$ cat src/rtl/decoder_2x4.sv
// decoder_2x4: 2-to-4 one-hot decoder with a registered status side-stage.
//   d3..d0 : purely combinational decode of {a1,a0}; independent of clk,
//            rst_n and sample_en, so it can be used as a plain gate decoder.
//   dq     : registered one-hot copy, updated only when sample_en is high.
//   sel_chg: one-cycle pulse when a capture differs from the previous one
//            (the first capture after reset always counts as a change).
//   hit_cnt: per-line saturating hit counters, present only when the
//            DECODER_HIT_CNT_EN macro is defined; otherwise tied to zero.
// Reset is synchronous, active low.
module decoder_2x4 #(
  parameter int CNT_W = 8
) (
  input  logic               clk,
  input  logic               rst_n,
  input  logic               a1,
  input  logic               a0,
  output logic               d3,
  output logic               d2,
  output logic               d1,
  output logic               d0,
  input  logic               sample_en,
  output logic [3:0]         dq,
  output logic               dq_vld,
  output logic               sel_chg,
  output logic [4*CNT_W-1:0] hit_cnt
);

  localparam int NUM_LINES = 4;

  logic [1:0]           sel;
  logic [NUM_LINES-1:0] dec;
  logic [1:0]           prev_sel;

  assign sel = {a1, a0};

  // Gate-level decode; bit i is high iff sel == i.
  assign dec = {a1 & a0, a1 & ~a0, ~a1 & a0, ~a1 & ~a0};

  assign d3 = dec[3];
  assign d2 = dec[2];
  assign d1 = dec[1];
  assign d0 = dec[0];

  // Capture stage: latch the decode, track the previous select, pulse on change.
  // A sample_en that is not a clean 1 falls to the hold branch.
  always_ff @(posedge clk) begin
    if (!rst_n) begin
      dq       <= '0;
      dq_vld   <= 1'b0;
      sel_chg  <= 1'b0;
      prev_sel <= 2'b00;
    end else if (sample_en) begin
      dq       <= dec;
      dq_vld   <= 1'b1;
      sel_chg  <= !dq_vld || (sel != prev_sel);
      prev_sel <= sel;
    end else begin
      sel_chg  <= 1'b0;
    end
  end

`ifdef DECODER_HIT_CNT_EN
  for (genvar i = 0; i < NUM_LINES; i++) begin : g_line
    logic [CNT_W-1:0] cnt;

    // Per-line hit counter: bump on a capture of this line, stick at all-ones.
    always_ff @(posedge clk) begin
      if (!rst_n)
        cnt <= '0;
      else if (sample_en && dec[i] && (cnt != {CNT_W{1'b1}}))
        cnt <= cnt + CNT_W'(1);
    end

    assign hit_cnt[i*CNT_W +: CNT_W] = cnt;
  end
`else
  assign hit_cnt = '0;
`endif

endmodule

$ cat config.mk
export PLATFORM = ihp-sg13g2
export DESIGN_NAME = decoder_2x4
export DESIGN_NICKNAME = d
export VERILOG_FILES = /design/src/rtl/decoder_2x4.sv
export SDC_FILE = /design/constraint.sdc
export NUM_CORES = 1
export LEC_CHECK = 0
export BUFFER_PORTS_ARGS = -buffer_cell sg13g2_buf_2
export CAP_MARGIN = 20
export CORE_AREA = 25 25 88 91
export DETAILED_ROUTE_END_ITERATION = 12
export DIE_AREA = 0 0 113 116
export SLEW_MARGIN = 10
export SYNTH_ARGS = -nofsm -noshare
export SYNTH_HDL_FRONTEND = slang
export SYNTH_SLANG_ARGS = --single-unit
$ cat constraint.sdc
create_clock -name clk -period 0.8 [get_ports clk]
set_input_delay 0.08 -clock clk [delete_from_list [all_inputs] [get_ports clk]]
set_output_delay 0.08 -clock clk [all_outputs]
set_load 0.05 [all_outputs]
==> run summary, run 1 <==
At the pin with the least slew margin, the transition time is 119.5 ps. The aggregate negative setup slack came out at 0 ps. The critical path arrival came out at 510 ps. The vertical extent of the die is 116 um. The family with the most delay on the worst path is flip-flops. The chip width came out at 113 um.

STA classifies the critical path startpoint as a flop. The total count of max-transition violations in the final report is 0. For this run, design rule violations remaining after detail routing come to 0. Clock-pin slew was measured on the worst setup and hold paths at 40 ps. The initial antenna violation count is 0. The largest driver fanout on the critical path is 3. The number of violations reported at the end of detailed-routing iteration 0 came out at 12. For the worst setup path, the data required time is 720 ps. Buffers added to address setup during post-CTS repair amount to 0.

The pre-antenna-repair detailed-routing pass consisted of 3 iterations. Setup repair after global routing left no endpoint under its margin. The post-layout total power came out at 0.9909 mW. Fill cells in the final layout number 281.

Walking the worst path, the cells encountered are buf_2. The placer's final routability congestion estimate is 0.5016. Entering global routing, the biggest net connects 9 pins. The area growth from synthesis to layout came out at 18.68%.

The post-synthesis average cell area is 14.35 um2. The final-report setup violation count is 0. The total leakage power came out at 183.1 nW. The total wire length after detailed routing is 2130 um. The maximum clock frequency came out at 1684 MHz. The flow inserted 0 tap cells. The run finished with clean final reports. The type of the tightest min-delay check is input pin to flop.

The kind of end point of the critical path is an output port. The warning count from the yosys run is 1. In this run, distinct cell masters in the synthesized netlist total 14. The longest clock path from root to sink contains 2 buffers. The number of buffers added by the clock tree synthesis step came out at 3.

The sequential element share of the synthesized area came out at 42.02%. The count of maximum capacitance violations is 0. The tree is rooted in a sg13g2_buf_2. Subtracting the final worst setup slack from the clock period gives 594.0 ps.

The worst pin sits at a relative slew slack of 95.23%. The die covers 0.01311 mm2. The buffering stage count on the worst path with inverters included came out at 1. The total of hold buffers inserted after clock tree synthesis came out at 0. The placeable core area came out at 0.004010 mm2. Using the TritonRoute via totals, the vias-per-cell ratio works out to 3.540. The clock network latency to the later pin of the worst-skew pair is 150 ps.

Post-CTS repair changed the size of 0 cells. OpenSTA, run right after detailed placement, puts the worst setup slack at 206.3 ps. The fraction of the cycle the final worst path needs came out at 74.25%. The Metal4 wire length is 0 um. Port buffering added 14 buffers. The number of global-route vias before repair came out at 317. The sum of routed wire segments on Metal2 is 1507 um. The post-route clock skew came out at 0.3804 ps.

On the critical path, the stage with the largest delay is an instance of sg13g2_dfrbpq_1. The number of hold violations in the final report came out at 0. The routed length per placed instance is 24.48 um. The cell area after placement is 0.001080 mm2. The clock tree from TritonCTS is done. The overall global routing resource usage is 2.262%. The depth of the CTS H-tree came out at 1. The maximum single-stage delay on the critical path came out at 210 ps. The number of max-fanout violations in the final report is 0. 0 antenna diodes ended up in the layout. The final layout net count is 94. The finished layout cell area is 0.001107 mm2.

The gate count of the mapped netlist came out at 65. The detail route stage leaves a number of antenna-violating nets equal to 0. The kind of critical path is flop to output port. The length of routed Metal3 wiring came out at 622 um. The leftover overflow at the end of global routing is 0. The number of top-level design ports is 47. The power density relative to cell area is 895.3 mW/mm2. Of the cells placed in the final design, the portion with a size suffix greater than 1 is 21.84%. For this configuration, the core starts out at a cell density of 23.26%.

The number of vias in the routed layout came out at 308. The floorplan has 17 rows. The maximum vdd drop is 3.914 mV. The wire length of the first global-routing pass is 2894 um. The number of clock sinks is 8. Across all setup checks in the final design, the least slack found is 206.0 ps.

The netlist area before placement came out at 932.6 um2. The synthesized flop and latch total came out at 8.
-- cell usage in the layout, fill, tap and decap left out --
cell type,netlist,final
sg13g2_nor2_1,1,1
sg13g2_tiehi,1,8
sg13g2_and2_1,7,7
sg13g2_xnor2_1,2,2
sg13g2_o21ai_1,1,1
sg13g2_mux2_1,6,6
sg13g2_tielo,1,32
sg13g2_nor2b_2,2,2
sg13g2_dfrbpq_1,8,8
sg13g2_and3_1,1,1
sg13g2_nand3_1,1,1
sg13g2_buf_2,0,17
sg13g2_inv_1,1,1
-- layout make-up --
| class | count | area [um2] | share of cell area (%) |
|---|---|---|---|
| sequential | 8 | 391.9 | 35.41 |
| tie | 40 | 290.3 | 26.23 |
| multi-input combinational | 21 | 264.9 | 23.93 |
| timing repair buffer | 14 | 127.0 | 11.48 |
| clock buffer | 3 | 27.22 | 2.459 |
| inverter | 1 | 5.443 | 0.4918 |
-- cells by family after synthesis --
group,after synthesis,synth area share [%]
AO/OA/AOI/OAI,1,0.9728
XOR/XNOR,2,3.113
buffers and inverters,34,28.02
flip-flops,8,42.02
multiplexers,6,11.67
other,2,1.556
AND/OR/NAND/NOR,12,12.65
-- where the power goes --
part           internal [mW]  switching [mW]
clock network         0.0739          0.0788
registers              0.561         0.00641
logic                 0.0456           0.225
-- per-stage QoR --
| step | hold WS [ps] | util (%) | instances |
|---|---|---|---|
| final | 128.9 | 27.60 | 87 |
| after CTS | 123.9 | 27.60 | 87 |
| after global routing | 121.7 | 27.60 | 87 |
| after floorplan | 164.6 | - | 103 |
| after detailed placement | 289.1 | 26.92 | 84 |
| after global placement | 288.8 | 26.92 | 84 |
-- cell usage after synthesis --
| library cell | number | area [um2] |
|---|---|---|
| sg13g2_dfrbpq_1 | 8 | 391.9 |
| sg13g2_and3_1 | 1 | 12.70 |
| sg13g2_and2_1 | 7 | 63.50 |
| sg13g2_inv_1 | 1 | 5.443 |
| sg13g2_o21ai_1 | 1 | 9.072 |
| sg13g2_nor2_1 | 1 | 7.258 |
| sg13g2_nand3_1 | 1 | 9.072 |
| sg13g2_nor2b_2 | 2 | 25.40 |
| sg13g2_mux2_1 | 6 | 108.9 |
| sg13g2_buf_1 | 32 | 232.2 |
| sg13g2_xnor2_1 | 2 | 29.03 |
| sg13g2_buf_8 | 1 | 23.59 |
| sg13g2_tielo | 1 | 7.258 |
| sg13g2_tiehi | 1 | 7.258 |
-- final timing paths --
path	start	endpoint	slack, ps	cells after the start
worst min register to register	dq_vld	dq_vld	340	2
worst max-delay path	dq_vld	dq_vld	210	1
worst min-delay path	rst_n	dq[2]	130	2
worst max register to register	prev_sel[1]	sel_chg	220	3
-- sequential cells by signal, indices dropped and copies added, names as in the netlist --
| register | flops |
|---|---|
| sel_chg | 1 |
| dq | 4 |
| dq_vld | 1 |
| prev_sel | 2 |
-- per-layer routing --
layer | part of all wire (%) | up-vias | track usage [%]
Metal1 | - | 181 | -
Metal2 | 71 | 125 | 7.068
Metal3 | 29 | 2 | 2.464
Metal4 | 0 | 0 | 0
Metal5 | 0 | - | 0
Note: power is estimated with default switching activity, not from simulation.
==> inputs of run 2 (changes only) <==
--- a/config.mk
+++ b/config.mk
@@ -5,6 +5,7 @@
 export SDC_FILE = /design/constraint.sdc
 export NUM_CORES = 1
 export LEC_CHECK = 0
+export ABC_AREA = 1
 export BUFFER_PORTS_ARGS = -buffer_cell sg13g2_buf_2
 export CAP_MARGIN = 20
 export CORE_AREA = 25 25 88 91
==> run 2 against run 1 <==
  * First-iteration DRC count is 100% higher
  * Critical endpoint unchanged
  * Clock power is 4% higher
  * Setup slack better by 3.2 ps
  * Worst hold slack better by 23 ps
  * Sequential share of layout area is 0.35 points lower
  * Die area stayed put
  * Utilization is 0.27 points higher
  * Critical path type unchanged
  * Clock skew hardly changed
  * Clock-buffer cell count stayed put
  * Global-route usage is 0.17 points higher
  * Combinational power hardly changed
  * Largest power group unchanged
  * Sequential power hardly changed
  * Largest cell class unchanged
==> run summary, run 2 <==
The gate count of the mapped netlist is 75 (+15%). The final layout net count came out at 105 (+12%). The library cell used most frequently in the layout, excluding fill and tap cells, is sg13g2_tielo. The warning count from the yosys run came out at 1 (unchanged). By instance count, the leading cell after synthesis is sg13g2_buf_1. The maximum clock frequency is 1693 MHz (+0.55%). TritonCTS built the clock tree.

The number of buffers inserted by port buffering is 14 (unchanged). The startpoint type of the worst setup path is a flop. The final-report setup violation count is 0 (unchanged). The worst hold path begins at a1. The post-synthesis average cell area is 12.27 um2 (-15%). The largest individual stage delay along the critical path comes from the cell sg13g2_dfrbpq_1. The maximum number of buffers from clock root to sink is 2 (unchanged). The mean number of vias per cell came to 3.704 (+4.6%). The CTS clock-pin slew for the worst setup and hold paths came to 50 ps (about the same). The fraction of synthesized cell area taken by the top area cell type came to 42.60% (+0.58 points).

The number of clock sinks is 8 (unchanged). Walking the worst path, the cells encountered are buf_2. The worst setup path is of the flop to output port kind. The commonest register cell after synthesis is sg13g2_dfrbpq_1. The cell area after placement came out at 0.001090 mm2 (+1.0%).

The required time at the endpoint of the critical path is 720 ps (about the same). The initial core utilization came out at 22.94% (-0.32 points). The maximum vdd drop is 3.278 mV (-16%). The leftover overflow at the end of global routing is 0 (unchanged). The register area is 391.9 um2 (unchanged). The inserted tap cell count is 0 (unchanged).

The largest registers in the layout are dq: 4 flops, prev_sel: 2 flops. The netlist area before placement was 919.9 um2 (-1.4%). The number of buffers added for setup after CTS is 0 (unchanged). The tightest min-delay check is of the input pin to flop type. The register bank with the most flops is dq. The sequential element share of the synthesized area was 42.60% (+0.58 points). The number of diodes added for antenna fixing is 0 (unchanged). The kind of cell with the highest combined delay along the critical path is flip-flops. The wire length of the first global-routing pass is 3268 um (+13%). The headroom to the max-slew limit came to 95.17% (about the same). The area of the die came out at 0.01311 mm2 (unchanged).

The worst setup path is captured at an output port. The critical register-to-register path endpoint is sel_chg. The flow ran to the end, and the final reports show no timing, DRC or antenna violations. The total count of max-transition violations in the final report came out at 0 (unchanged). The number of top-level design ports is 47 (unchanged). The finished layout cell area is 0.001118 mm2 (+0.98%). The number of gates resized after cts came out at 0 (unchanged). The chip width came out at 113 um (unchanged). The initial antenna violation count is 0 (unchanged).

The number of cell instances on the worst register-to-register path is 4 (+1). The buffering stage count on the worst path with inverters included is 1 (unchanged). The number of vias in the routed layout is 363 (+18%). The source of the worst register-to-register timing path is prev_sel[0].

The shortest period the worst path allows came to 590.7 ps (-3.240 ps). The largest driver fanout on the critical path came out at 3 (unchanged). The number of global-route vias before repair is 421 (+33%). The synthesized design spends more area on one cell type than any other, namely sg13g2_dfrbpq_1. The aggregate negative setup slack is 0 ps (unchanged). The routed length per placed instance is 23.90 um (-2.4%). The number of fillers in the final layout came out at 290 (+3.2%).

The multi-input gate area in the final layout was 215.9 um2 (-18%). Summed over all nets, the half-perimeter wirelength after detailed placement is 2141 um. The actual slew at the worst max-slew pin is 121.1 ps (+1.555 ps).

The critical path arrival is 510 ps (about the same). The number of violations reported at the end of detailed-routing iteration 0 came out at 24 (+12). The total wire length after detailed routing is 2342 um (+10%).

Compared with the post-synthesis result, the final layout area differs by 21.50%. Setup repair after global routing left no endpoint under its margin. The vertical extent of the die came out at 116 um (unchanged).

The site row count is 17 (unchanged). The number of hold violations in the final report came out at 0 (unchanged). The count of maximum capacitance violations came to 0 (unchanged). The clock network latency to the later pin of the worst-skew pair was 150 ps (about the same). The placeable core area came out at 0.004010 mm2 (unchanged).

The number of buffers added by the clock tree synthesis step came out at 3 (unchanged). The post-detailed-route count of antenna-violating nets is 0 (unchanged). The number of max-fanout violations in the final report is 0 (unchanged). The placer's final routability congestion estimate is 0.5299 (+5.6%).

The total of hold buffers inserted after clock tree synthesis is 0 (unchanged). The number of optimization iterations in the first detailed-route pass came to 4 (+1). The post-route clock skew is 0.04230 ps (-0.3381 ps). The worst hold endpoint is prev_sel[1].

Counting instances in the post-synthesis netlist gives the leading cell types as sg13g2_buf_1, sg13g2_dfrbpq_1, sg13g2_nand2_1, sg13g2_o21ai_1, sg13g2_inv_1. The maximum single-stage delay on the critical path came out at 200 ps (about the same). The minimum setup slack among reg-to-reg paths came out at 250 ps (+30 ps). The overall global routing resource usage is 2.434% (+0.17 points). The instance count along the most critical hold path came to 3 (+1). The depth of the CTS H-tree came out at 1 (unchanged). The total leakage power came out at 180.6 nW (-1.4%).

The synthesized flop and latch total is 8 (unchanged). The flip-flop count of the largest register after layout came out at 4 (unchanged). The fraction of the cycle the final worst path needs is 73.84% (-0.40 points).

By area the synthesized netlist is led by sg13g2_dfrbpq_1, sg13g2_buf_1, sg13g2_nand2_1. The power density relative to cell area came out at 893.0 mW/mm2 (-0.26%). In this run the clock root is driven by a sg13g2_buf_2. The largest net degree at the start of global routing is 6 (-3). The residual DRC count is 0 (unchanged).

The fraction of layout instances using a drive strength above 1 was 24.49% (+2.7 points). The number of distinct library cells after synthesis came to 15 (+1). The post-layout total power came out at 0.9981 mW (+0.72%). The top cell types in the final layout, fill and taps aside, are sg13g2_tielo, sg13g2_buf_2, sg13g2_nand2_1, sg13g2_dfrbpq_1, sg13g2_tiehi.
-- run 2: worst max path at each step --
stage	startpoint	end	slack (ps)	depth (start not counted)
after global routing	dq_vld	dq_vld	170	1
final	dq_vld	dq_vld	210	1
after detailed placement	rst_n	dq[1]	250	5
after CTS	dq_vld	dq_vld	200	1
after global placement	a0	d1	260	4
after floorplan	a0	dq[1]	70	4
-- run 2: layout make-up --
class,instances,area share (%)
repair buffers,14,11.36
flip-flops and latches,8,35.06
inverters,9,5.844
clock buffers,3,2.435
multi-input cells,24,19.32
tie cells,40,25.97
-- run 2: where the power goes --
part / internal (mW) / switching, mW
Combinational: 0.0347 / 0.235
Clock: 0.0741 / 0.0851
Sequential: 0.562 / 0.00663
-- run 2: kinds of logic after synthesis --
| group | Yosys count | share of synthesized area [%] |
|---|---|---|
| AO/OA/AOI/OAI | 7 | 7.298 |
| XOR/XNOR | 2 | 3.156 |
| buffers and inverters | 41 | 32.35 |
| flip-flops | 8 | 42.60 |
| other | 2 | 1.578 |
| AND/OR/NAND/NOR | 15 | 13.02 |
-- run 2: through the flow --
| stage | instances | hold WS (ps) | setup slack [ps] | util [%] |
|---|---|---|---|---|
| finish | 98 | 151.4 | 209.3 | 27.87 |
| global route | 98 | 141.3 | 167.2 | 27.87 |
| CTS | 98 | 148.9 | 195.9 | 27.87 |
| detailed placement | 95 | 291.4 | 249.6 | 27.19 |
| global placement | 95 | 286.2 | 262.7 | 27.19 |
| floorplan | 113 | 188.5 | 73.57 | - |
-- run 2: metal layers --
layer	vias up	wire length [um]	track usage (%)	share of wire, %
Metal1	203	-	-	-
Metal2	154	1035	5.239	44
Metal3	6	1286	4.535	55
Metal4	0	20	0	0.85
Metal5	-	0	0	0
